`config.mk`:
```
export PLATFORM = ihp-sg13g2
export DESIGN_NAME = cond_logic_mt
export DESIGN_NICKNAME = d
export VERILOG_FILES = /design/src/rtl/cond_logic_mt.sv
export SDC_FILE = /design/constraint.sdc
export NUM_CORES = 1
export LEC_CHECK = 0
export ABC_AREA = 0
export ABC_CLOCK_PERIOD_IN_PS = 3600
export BUFFER_PORTS_ARGS = -buffer_cell sg13g2_buf_2
export CAP_MARGIN = 20
export CORE_ASPECT_RATIO = 0.75
export CORE_MARGIN = 20
export CORE_UTILIZATION = 55
export DETAILED_ROUTE_END_ITERATION = 16
export PLACE_DENSITY = 0.79
export SLEW_MARGIN = 10
export SYNTH_ARGS = -nofsm -noshare
export SYNTH_HDL_FRONTEND = slang
export SYNTH_SLANG_ARGS = --single-unit
```
`constraint.sdc`:
```
create_clock -name clk -period 3.6 [get_ports clk]
set_input_delay 1.08 -clock clk [delete_from_list [all_inputs] [get_ports clk]]
set_output_delay 1.08 -clock clk [all_outputs]
set_load 0.01 [all_outputs]
```
`src/rtl/cond_logic_mt.sv`:
```
// Multi-thread conditional-execution unit: one NZCV bank and one predicated-block
// FSM per hardware thread, gating PCSrc/RegWrite/MemWrite for the issuing thread.
module cond_logic_mt #(
  parameter int THREADS   = 2,
  parameter int TID_W     = 1,
  parameter int BLOCK_MAX = 4,
  parameter int CNT_W     = 3
) (
  input  logic             clk,
  input  logic             reset,
  input  logic             Valid,
  input  logic [TID_W-1:0] Tid,
  input  logic [3:0]       Cond,
  input  logic [3:0]       ALUFlags,
  input  logic [1:0]       FlagW,
  input  logic             PCS,
  input  logic             RegW,
  input  logic             MemW,
  input  logic             NoWrite,
  input  logic             BlkStart,
  input  logic [CNT_W-1:0] BlkLen,
  output logic             CondEx,
  output logic             PCSrc,
  output logic             RegWrite,
  output logic             MemWrite,
  output logic [3:0]       Flags,
  output logic             BlkActive
);

  typedef enum logic {IDLE, ACTIVE} state_t;

  localparam logic [CNT_W-1:0] BMAX = CNT_W'(BLOCK_MAX);

  logic [3:0]       flags_q [THREADS];
  state_t           st_q    [THREADS];
  logic [3:0]       bcond_q [THREADS];
  logic [CNT_W-1:0] bcnt_q  [THREADS];

  logic [THREADS-1:0] sel;
  logic [3:0]         cur_flags;
  logic [3:0]         cur_bcond;
  logic               cur_active;
  logic               vld;
  logic               cond_ok;
  logic               blk_ok;
  logic [CNT_W-1:0]   blk_len_sat;

  function automatic logic eval_cond(input logic [3:0] c, input logic [3:0] f);
    logic n, z, cy, v;
    {n, z, cy, v} = f;
    case (c)
      4'b0000: eval_cond = z;
      4'b0001: eval_cond = !z;
      4'b0010: eval_cond = cy;
      4'b0011: eval_cond = !cy;
      4'b0100: eval_cond = n;
      4'b0101: eval_cond = !n;
      4'b0110: eval_cond = v;
      4'b0111: eval_cond = !v;
      4'b1000: eval_cond = cy & !z;
      4'b1001: eval_cond = !cy | z;
      4'b1010: eval_cond = (n == v);
      4'b1011: eval_cond = (n != v);
      4'b1100: eval_cond = !z & (n == v);
      4'b1101: eval_cond = z | (n != v);
      4'b1110: eval_cond = 1'b1;
      default: eval_cond = 1'b0;
    endcase
  endfunction

  // Select the issuing thread's state; an out-of-range Tid matches no bank.
  always_comb begin
    sel        = '0;
    cur_flags  = 4'b0000;
    cur_bcond  = 4'b0000;
    cur_active = 1'b0;
    for (int t = 0; t < THREADS; t++) begin
      sel[t] = (Tid == TID_W'(t));
      if (sel[t]) begin
        cur_flags  = flags_q[t];
        cur_bcond  = bcond_q[t];
        cur_active = (st_q[t] == ACTIVE);
      end
    end
  end

  // Holding reset low also forces every gated output low.
  assign vld         = Valid & reset & (|sel);
  assign cond_ok     = eval_cond(Cond, cur_flags);
  assign blk_ok      = eval_cond(cur_bcond, cur_flags);
  assign blk_len_sat = (BlkLen > BMAX) ? BMAX : BlkLen;

  always_comb begin
    CondEx = 1'b0;
    if (vld && !BlkStart)
      CondEx = cur_active ? (cond_ok & blk_ok) : cond_ok;
  end

  assign PCSrc     = PCS & CondEx;
  assign MemWrite  = MemW & CondEx;
  assign RegWrite  = RegW & !NoWrite & CondEx;
  assign Flags     = cur_flags;
  assign BlkActive = cur_active;

  always_ff @(posedge clk or negedge reset) begin
    if (!reset) begin
      for (int t = 0; t < THREADS; t++) begin
        flags_q[t] <= 4'b0000;
        st_q[t]    <= IDLE;
        bcond_q[t] <= 4'b0000;
        bcnt_q[t]  <= '0;
      end
    end else begin
      for (int t = 0; t < THREADS; t++) begin
        if (vld && sel[t]) begin
          if (FlagW[1] && CondEx) flags_q[t][3:2] <= ALUFlags[3:2];
          if (FlagW[0] && CondEx) flags_q[t][1:0] <= ALUFlags[1:0];
          case (st_q[t])
            IDLE: begin
              if (BlkStart) begin
                bcond_q[t] <= Cond;
                bcnt_q[t]  <= blk_len_sat;
                if (BlkLen != '0) st_q[t] <= ACTIVE;
              end
            end
            default: begin
              if (PCS && CondEx) begin
                st_q[t]   <= IDLE;
                bcnt_q[t] <= '0;
              end else begin
                bcnt_q[t] <= bcnt_q[t] - CNT_W'(1);
                if (bcnt_q[t] == CNT_W'(1)) st_q[t] <= IDLE;
              end
            end
          endcase
        end
      end
    end
  end

endmodule

```
`ihp-sg13g2_excerpts/config.mk`:
```
# Some lines of ihp-sg13g2/config.mk
# A value set with ?= is a default, which the design's own settings replace.
export DONT_USE_CELLS += \
sg13g2_lgcp_1 \
sg13g2_sighold \
sg13g2_slgcp_1 \
sg13g2_dfrbp_2
export CORE_MARGIN ?= 17.5
export PLACE_DENSITY ?= 0.65
export MIN_ROUTING_LAYER    ?= Metal2
export MAX_ROUTING_LAYER    ?= Metal5
```
`ihp-sg13g2_excerpts/tech.lef`:
```
# Some lines of ihp-sg13g2/lef/sg13g2_tech.lef
LAYER Metal1
  TYPE ROUTING ;
  DIRECTION HORIZONTAL ;
  PITCH 0.42 ;
  WIDTH 0.16 ;
END Metal1
LAYER Metal2
  TYPE ROUTING ;
  DIRECTION VERTICAL ;
  PITCH 0.48 ;
  WIDTH 0.20 ;
END Metal2
LAYER Metal3
  TYPE ROUTING ;
  DIRECTION HORIZONTAL ;
  PITCH 0.42 ;
  WIDTH 0.20 ;
END Metal3
LAYER Metal4
  TYPE ROUTING ;
  DIRECTION VERTICAL ;
  PITCH 0.48 ;
  WIDTH 0.20 ;
END Metal4
LAYER Metal5
  TYPE ROUTING ;
  DIRECTION HORIZONTAL ;
  PITCH 0.42 ;
  WIDTH 0.20 ;
END Metal5
# Some lines of ihp-sg13g2/lef/sg13g2_stdcell.lef
SITE CoreSite
  CLASS CORE ;
  SIZE 0.48 BY 3.78 ;
END CoreSite
```
`ihp-sg13g2_excerpts/setRC.tcl`:
```
# Some lines of ihp-sg13g2/setRC.tcl
# Resistance in kohm and capacitance in pF, per um of wire. Final timing uses extracted values instead.
set_layer_rc -layer Metal2 -resistance 2.53519E-03 -capacitance 1.69121E-04
set_layer_rc -layer Metal3 -resistance 1.54329E-03 -capacitance 1.82832E-04
set_layer_rc -layer Metal4 -resistance 6.31424E-04 -capacitance 1.66454E-04
set_layer_rc -layer Metal5 -resistance 6.84051E-04 -capacitance 8.57431E-05
set_wire_rc -signal -resistance 2.07259E-03 -capacitance 1.73072E-04
set_wire_rc -clock -resistance 2.48603E-03 -capacitance 1.44812E-04
```
`ihp-sg13g2_excerpts/cells.lib`:
```
/* An excerpt, not the whole library; the values are those that the flow read. Cells: for some kinds
   of gate, the type with the most total area after synthesis. It also covers part of the worst
   setup path after layout. Some of that path's arcs have their delay table, with only the index
   points near the path's slews and loads. Of an arc's conditions, only those that set its delay on
   the path are kept. The other tables are samples, cut to their first index points. Everything else
   is left out. */
/* ihp-sg13g2/lib/sg13g2_stdcell_typ_1p20V_25C.lib */
library (sg13g2_stdcell_typ_1p20V_25C) {
  delay_model : table_lookup;
  capacitive_load_unit (1,pf);
  leakage_power_unit : "1pW";
  time_unit : "1ns";
  voltage_unit : "1V";
  nom_temperature : 25;
  nom_voltage : 1.2;
  operating_conditions (sg13g2_stdcell_typ_1p20V_25C) {
    process : 1;
    temperature : 25;
    voltage : 1.2;
  }
  lu_table_template (TIMING_DELAY_7x7ds1) {
    variable_1 : input_net_transition;
    variable_2 : total_output_net_capacitance;
  }
  power_lut_template (passive_POWER_7x1ds1) {
    variable_1 : input_transition_time;
  }
  cell (sg13g2_a221oi_1) {
    area : 14.5152;
    cell_leakage_power : 157.856;
    pin (Y) {
      direction : "output";
      function : "!((A1*A2)+(B1*B2)+C1)";
      max_capacitance : 0.3;
      timing () {
        related_pin : "B1";
        timing_sense : negative_unate;
        timing_type : combinational;
        when : "(A1 * !A2 * B2 * !C1)";
        cell_fall (TIMING_DELAY_7x7ds1) {
          index_1 ("0.0186, 0.0966");
          index_2 ("0.001, 0.0234");
          values ( \
            "0.0456987, 0.140543", \
            "0.0772352, 0.182867" \
          );
        }
      }
    }
    pin (A1) {
      direction : "input";
      capacitance : 0.00296655;
      rise_capacitance : 0.00294125;
      fall_capacitance : 0.00299185;
    }
    pin (A2) {
      direction : "input";
      capacitance : 0.00300247;
      rise_capacitance : 0.00305076;
      fall_capacitance : 0.00295419;
    }
    pin (B1) {
      direction : "input";
      capacitance : 0.00292453;
      rise_capacitance : 0.00291621;
      fall_capacitance : 0.00293285;
    }
    pin (B2) {
      direction : "input";
      capacitance : 0.00302059;
      rise_capacitance : 0.00308525;
      fall_capacitance : 0.00295594;
    }
    pin (C1) {
      direction : "input";
      capacitance : 0.0028559;
      rise_capacitance : 0.00293337;
      fall_capacitance : 0.00277843;
    }
  }
  cell (sg13g2_and2_1) {
    area : 9.072;
    pin (X) {
      direction : "output";
      function : "(A*B)";
      max_capacitance : 0.3;
      timing () {
        related_pin : "A";
        timing_sense : positive_unate;
        timing_type : combinational;
        cell_rise (TIMING_DELAY_7x7ds1) {
          index_1 ("0.174, 0.3294, 0.6408");
          index_2 ("0.001, 0.0234");
          values ( \
            "0.119611, 0.190195", \
            "0.149466, 0.222967", \
            "0.189275, 0.270038" \
          );
        }
      }
    }
    pin (A) {
      direction : "input";
      capacitance : 0.00254256;
      rise_capacitance : 0.00254437;
      fall_capacitance : 0.00254074;
    }
    pin (B) {
      direction : "input";
      capacitance : 0.00253612;
      rise_capacitance : 0.0025895;
      fall_capacitance : 0.00248274;
    }
  }
  cell (sg13g2_buf_2) {
    area : 9.072;
    pin (X) {
      direction : "output";
      function : "A";
      max_capacitance : 0.6;
      timing () {
        related_pin : "A";
        timing_sense : positive_unate;
        timing_type : combinational;
        cell_rise (TIMING_DELAY_7x7ds1) {
          index_1 ("0.0186, 0.0966");
          index_2 ("0.001, 0.0468, 0.078");
          values ( \
            "0.0560683, 0.126202, 0.169967", \
            "0.0935084, 0.164723, 0.20844" \
          );
        }
      }
    }
    pin (A) {
      direction : "input";
      capacitance : 0.00261926;
      rise_capacitance : 0.002663;
      fall_capacitance : 0.00257552;
    }
  }
  cell (sg13g2_dfrbpq_1) {
    area : 48.9888;
    cell_leakage_power : 510.516;
    pin (Q) {
      direction : "output";
      function : "IQ";
      max_capacitance : 0.3;
    }
    pin (CLK) {
      direction : "input";
      capacitance : 0.00276968;
      rise_capacitance : 0.00296935;
      fall_capacitance : 0.00253673;
      internal_power () {
        rise_power (passive_POWER_7x1ds1) {
          index_1 ("0.0186, 0.0966");
          values ( \
            "0.0110468, 0.0106605" \
          );
        }
      }
    }
    pin (D) {
      direction : "input";
      capacitance : 0.00141962;
      rise_capacitance : 0.00140953;
      fall_capacitance : 0.00142972;
    }
    pin (RESET_B) {
      direction : "input";
      capacitance : 0.00508666;
      rise_capacitance : 0.00509659;
      fall_capacitance : 0.00507838;
    }
    ff (IQ,IQN) {
      clear : "RESET_B'";
      clocked_on : "CLK";
      next_state : "D";
    }
  }
  cell (sg13g2_mux2_1) {
    area : 18.144;
    cell_leakage_power : 246.339;
    pin (X) {
      direction : "output";
      function : "(!S*A0)+(S*A1)";
      max_capacitance : 0.3;
      timing () {
        related_pin : "A0";
        timing_sense : positive_unate;
        timing_type : combinational;
        cell_rise (TIMING_DELAY_7x7ds1) {
          index_1 ("0.174, 0.3294");
          index_2 ("0.001, 0.0234, 0.039");
          values ( \
            "0.136505, 0.207222, 0.25115", \
            "0.170835, 0.242963, 0.286643" \
          );
        }
      }
    }
    pin (A0) {
      direction : "input";
      capacitance : 0.00278055;
      rise_capacitance : 0.00282301;
      fall_capacitance : 0.00273808;
    }
    pin (A1) {
      direction : "input";
      capacitance : 0.00288461;
      rise_capacitance : 0.0029269;
      fall_capacitance : 0.00284232;
    }
    pin (S) {
      direction : "input";
      capacitance : 0.00505031;
      rise_capacitance : 0.00509659;
      fall_capacitance : 0.00500403;
    }
  }
  cell (sg13g2_nor2b_1) {
    area : 9.072;
    cell_leakage_power : 130.258;
    pin (Y) {
      direction : "output";
      function : "!(A+!B_N)";
      max_capacitance : 0.3;
      timing () {
        related_pin : "A";
        timing_sense : negative_unate;
        timing_type : combinational;
        cell_fall (TIMING_DELAY_7x7ds1) {
          index_1 ("0.0966, 0.174, 0.3294");
          index_2 ("0.001, 0.0234");
          values ( \
            "0.0430792, 0.119788", \
            "0.0544813, 0.15415", \
            "0.0687593, 0.205549" \
          );
        }
      }
    }
    pin (A) {
      direction : "input";
      capacitance : 0.00292348;
      rise_capacitance : 0.00299738;
      fall_capacitance : 0.00284958;
    }
    pin (B_N) {
      direction : "input";
      capacitance : 0.00226593;
      rise_capacitance : 0.00229613;
      fall_capacitance : 0.00223574;
    }
  }
  cell (sg13g2_o21ai_1) {
    area : 9.072;
    cell_leakage_power : 126.64;
    pin (Y) {
      direction : "output";
      function : "!((A1+A2)*B1)";
      max_capacitance : 0.3;
    }
    pin (A1) {
      direction : "input";
      capacitance : 0.00337155;
      rise_capacitance : 0.00346418;
      fall_capacitance : 0.00327892;
    }
    pin (A2) {
      direction : "input";
      capacitance : 0.0033406;
      rise_capacitance : 0.00352754;
      fall_capacitance : 0.00315366;
    }
    pin (B1) {
      direction : "input";
      capacitance : 0.00320963;
      rise_capacitance : 0.00329962;
      fall_capacitance : 0.00311964;
    }
  }
  cell (sg13g2_or2_1) {
    area : 9.072;
    pin (X) {
      direction : "output";
      function : "(A+B)";
      max_capacitance : 0.3;
      timing () {
        related_pin : "B";
        timing_sense : positive_unate;
        timing_type : combinational;
        cell_fall (TIMING_DELAY_7x7ds1) {
          index_1 ("0.0186, 0.0966, 0.174");
          index_2 ("0.001, 0.0234, 0.039");
          values ( \
            "0.0860163, 0.150795, 0.186651", \
            "0.117977, 0.183621, 0.219802", \
            "0.140645, 0.207804, 0.244218" \
          );
        }
      }
    }
    pin (A) {
      direction : "input";
      capacitance : 0.00246875;
      rise_capacitance : 0.0024593;
      fall_capacitance : 0.00247819;
    }
    pin (B) {
      direction : "input";
      capacitance : 0.00229712;
      rise_capacitance : 0.00234896;
      fall_capacitance : 0.00224527;
    }
  }
}
```
# Use of the excerpt's cells after synthesis
# synth_cell_usage
cell	n	total_area_um2
dfrbpq_1	24	1175.7
mux2_1	24	435.5
o21ai_1	22	199.6
a221oi_1	9	130.6
nor2b_1	12	108.9
and2_1	6	54.4
buf_2	3	27.2
or2_1	2	18.1
other types (18)	83	897.8
all cells	185	3047.8

# Cell delays on the worst setup path of the routed design
# With extracted wires. A load is pins plus wire; the timer also models wire resistance, so a delay can differ from the table's value at that load.
# layout_launch
path_kind	input to output
port_arrival_ns	1.0800
# layout_arcs
cell	arc	edges	wire_delay_in_ns	in_slew_ns	output_load_pF	arc_delay_ns	t_out_ns
buf_2	A->X	rise->rise	0.0000	0.0001	0.0322	0.0945	1.1746
buf_1	A->X	rise->rise	0.0002	0.0741	0.0345	0.1702	1.3449
nor2b_1	A->Y	rise->fall	0.0003	0.1460	0.0031	0.0590	1.4043
a21oi_1	B1->Y	fall->rise	0.0000	0.0397	0.0228	0.1838	1.5881
mux2_1	A0->X	rise->rise	0.0002	0.2093	0.0048	0.1565	1.7448
a221oi_1	B1->Y	rise->fall	0.0000	0.0393	0.0033	0.0641	1.8090
or2_1	B->X	fall->fall	0.0000	0.1014	0.0076	0.1386	1.9476
a221oi_1	A1->Y	fall->rise	0.0001	0.0410	0.0141	0.2321	2.1797
and2_1	A->X	rise->rise	0.0002	0.2339	0.0044	0.1421	2.3220
buf_2	A->X	rise->rise	0.0000	0.0386	0.0142	0.0858	2.4079
# layout_capture
t_arrival_ns	2.4081
required_ns	2.5200
path_slack_ns	0.1119

==> impl_metrics.json <==
{
  "relSlewSlack_pct": 78.48,
  "core_sq_mm": 0.005167,
  "cp.arrival_ps": 2410,
  "grt_remaining_overflow": 0,
  "finalSetupTns_ps": 0,
  "p_per_area_mw_per_mm2": 196.3,
  "start_util_pct": 58.99,
  "grt_pass1_wl_um": 9388,
  "drv_cap": 0,
  "multi_input_area_sq_mm": 0.001651,
  "fmax_mhz": 286.7,
  "slew_viol_final": 0,
  "layout_commonest_cell": "buf_2",
  "end_kind": "output port",
  "drtIter0Drc": 74,
  "path_cells": "buf_2 > buf_1 > nor2b_1 > a21oi_1 > mux2_1 > a221oi_1 > or2_1 > a221oi_1 > and2_1 > buf_2",
  "fillers": 273,
  "synth-compound-area-share_pct": 17.55,
  "clockBufferDepth": 2,
  "slowest_stage": "a221oi_1",
  "viasPerCell": 6.511,
  "hp-start": "bcond_q[2]",
  "netlist_area_sq_mm": 0.003048,
  "cts_tree": "done",
  "drtAntennaViolNets": 0,
  "die_h_um": 104.5,
  "crit_type": "in -> out",
  "hp-class": "reg -> reg",
  "worstMarginPinSlew_ps": 539.5,
  "worstPathRequired_ps": 2520,
  "postCtsSetupRepairBufs": 0,
  "antenna_found_initial": 0,
  "area_growth_pct": 9.583,
  "tap_cells": 0,
  "portBuffers": 30,
  "dr_wl_metal4_um": 179,
  "pin_count": 31,
  "ys_warn_count": 1,
  "wl_um": 5872,
  "dp_hpwl_um": 4941,
  "synth_cells": 185,
  "synth-seq-cells": 24,
  "grt_max_degree": 9,
  "reg2reg_from": "flags_q[3]",
  "drv_fanout": 0,
  "wl_metal3_um": 2668,
  "die_area_sq_mm": 0.01316,
  "reg2regPathDepth": 9,
  "drive_gt1_share_pct": 18.06,
  "final_cells": 227,
  "seqCellArea_sq_mm": 0.001176,
  "synthMuxAreaShare_pct": 16.25,
  "nNetsFinal": 251,
  "final_cell_mix": "31 x buf_2, 24 x mux2_1, 24 x dfrbpq_1",
  "min_to": "bcond_q[2]",
  "worst_slack_ps": 111.9,
  "max_stage_delay_ps": 230,
  "rows": 16,
  "die_x_um": 126.0,
  "period_minus_slack_ps": 3488,
  "avgSynthCellArea_sq_um": 16.48,
  "whs_path_depth": 1,
  "start_kind": "primary input",
  "synth_xor_area_share_pct": 2.381,
  "period_share_pct": 96.89,
  "setup_viol": 0,
  "metal2Wirelength_um": 3024,
  "post_cts_resized": 0,
  "drcViolationCount": 0,
  "reg2reg_slack_ps": 1880,
  "grt_pass1_vias": 1488,
  "clk_pin_slew_ps": 40,
  "wl_per_cell_um": 25.87,
  "vdd_ir_drop_max_uv": 1654,
  "dr.pass1.iters": 4,
  "cts.htree.levels": 2,
  "yosys.area_share.simple_pct": 17.98,
  "hold_buffers": 0,
  "synth_comb_area_leader": "simple AND/OR/NAND/NOR gates",
  "cts.sinks": 24,
  "cts_buffers": 5,
  "pre_cts_ws_ps": 115.0,
  "grt_use_total_pct": 6.311,
  "synth_seq_area_share_pct": 38.58,
  "insertion_delay_ps": 190,
  "cp_max_fo": 8,
  "place.gp.congestion": 0.5382,
  "fin_skew_ps": 4.736,
  "clock-root-buffer": "buf_4",
  "diodes": 0,
  "syn_nets": 207,
  "vias": 1478,
  "dp.cells": 222,
  "status": "completed",
  "timing_hold_violations_final": 0,
  "rsz0062_at_grt": "no",
  "synth_cell_type_count": 26,
  "rr_endpoint": "bcnt_q[4]",
  "leakagePower_uw": 0.1305
}
==> layout make-up <==
cell class                      instances  share of cell area [%]
Sequential cell                        24                   35.20
Multi-Input combinational cell        143                   49.43
Inverter                                8                   1.304
Timing Repair Buffer                   47                   11.90
Clock buffer                            5                   2.173
==> through the flow <==
stage / util, % / cell area, sq um / total power, uW / hold slack, ps
4_1_cts: 64.64 / 3340 / 657.2 / 322.6
6_report: 64.64 / 3340 / 655.6 / 319.9
2_1_floorplan: - / 3048 / 513.0 / 298.7
3_3_place_gp: 63.24 / 3268 / 545.0 / 314.4
3_5_place_dp: 63.24 / 3268 / 554.7 / 311.0
5_1_grt: 64.64 / 3340 / 683.2 / 339.9
==> registers in the layout, summed over array words and instances (netlist names) <==
signal and cells:
bcnt_q 6, bcond_q 8, flags_q 8, st_q 2
==> layer usage <==
| layer | share of wire (%) | up-vias | track usage (%) |
|---|---|---|---|
| Metal1 | - | 780 | - |
| Metal2 | 51 | 662 | 16.12 |
| Metal3 | 45 | 36 | 9.932 |
| Metal4 | 3.0 | 0 | 0 |
| Metal5 | 0 | - | 0 |
==> worst max-delay path by stage <==
stage | from | cells past startpoint | end | slack, ps
4_1_cts | Tid | 10 | RegWrite | 110
5_1_grt | Tid | 10 | MemWrite | 40
2_1_floorplan | Tid | 9 | MemWrite | 270
6_report | Tid | 10 | RegWrite | 110
3_3_place_gp | Tid | 10 | MemWrite | 160
3_5_place_dp | Tid | 10 | RegWrite | 120
==> logic make-up after synthesis <==
| kind of cell | after synthesis |
|---|---|
| DFF | 24 |
| buffers and inverters | 18 |
| and+or+nand+nor | 60 |
| AOI/OAI and AO/OA | 51 |
| xor gates and xnor gates | 5 |
| muxes | 27 |
==> power by group <==
| part | switching (uW) | total, uW | internal (uW) |
|---|---|---|---|
| Combinational | 63.3 | 131 | 67.1 |
| Sequential | 25.4 | 421 | 396 |
| Clock | 52.5 | 104 | 51.1 |
==> cells in the mapped netlist <==
cell | count | share of area (%)
or2_1 | 2 | 0.60
nor3_2 | 1 | 0.54
mux2_1 | 24 | 14
buf_1 | 3 | 0.71
buf_8 | 1 | 0.77
or3_1 | 1 | 0.42
nand2_1 | 7 | 1.7
xnor2_1 | 5 | 2.4
a22oi_1 | 10 | 3.6
nor2b_1 | 12 | 3.6
nor2_1 | 7 | 1.7
nand2b_1 | 4 | 1.2
nand3b_1 | 5 | 2.1
a21oi_2 | 1 | 0.48
buf_4 | 1 | 0.48
buf_16 | 2 | 3.0
o21ai_1 | 22 | 6.5
mux2_2 | 3 | 2.0
and2_1 | 6 | 1.8
a21oi_1 | 9 | 2.7
a221oi_1 | 9 | 4.3
dfrbpq_1 | 24 | 39
nor3_1 | 12 | 3.6
inv_1 | 8 | 1.4
nand3_1 | 3 | 0.89
buf_2 | 3 | 0.89
==> critical path, delay by kind of cell <==
| kind | cells | cell delay (ps) |
|---|---|---|
| AOI/OAI and AO/OA | 3 | 470 |
| buffers and inverters | 3 | 350 |
| muxes | 1 | 160 |
| and+or+nand+nor | 3 | 340 |
Power figures use the tool's default switching activity.
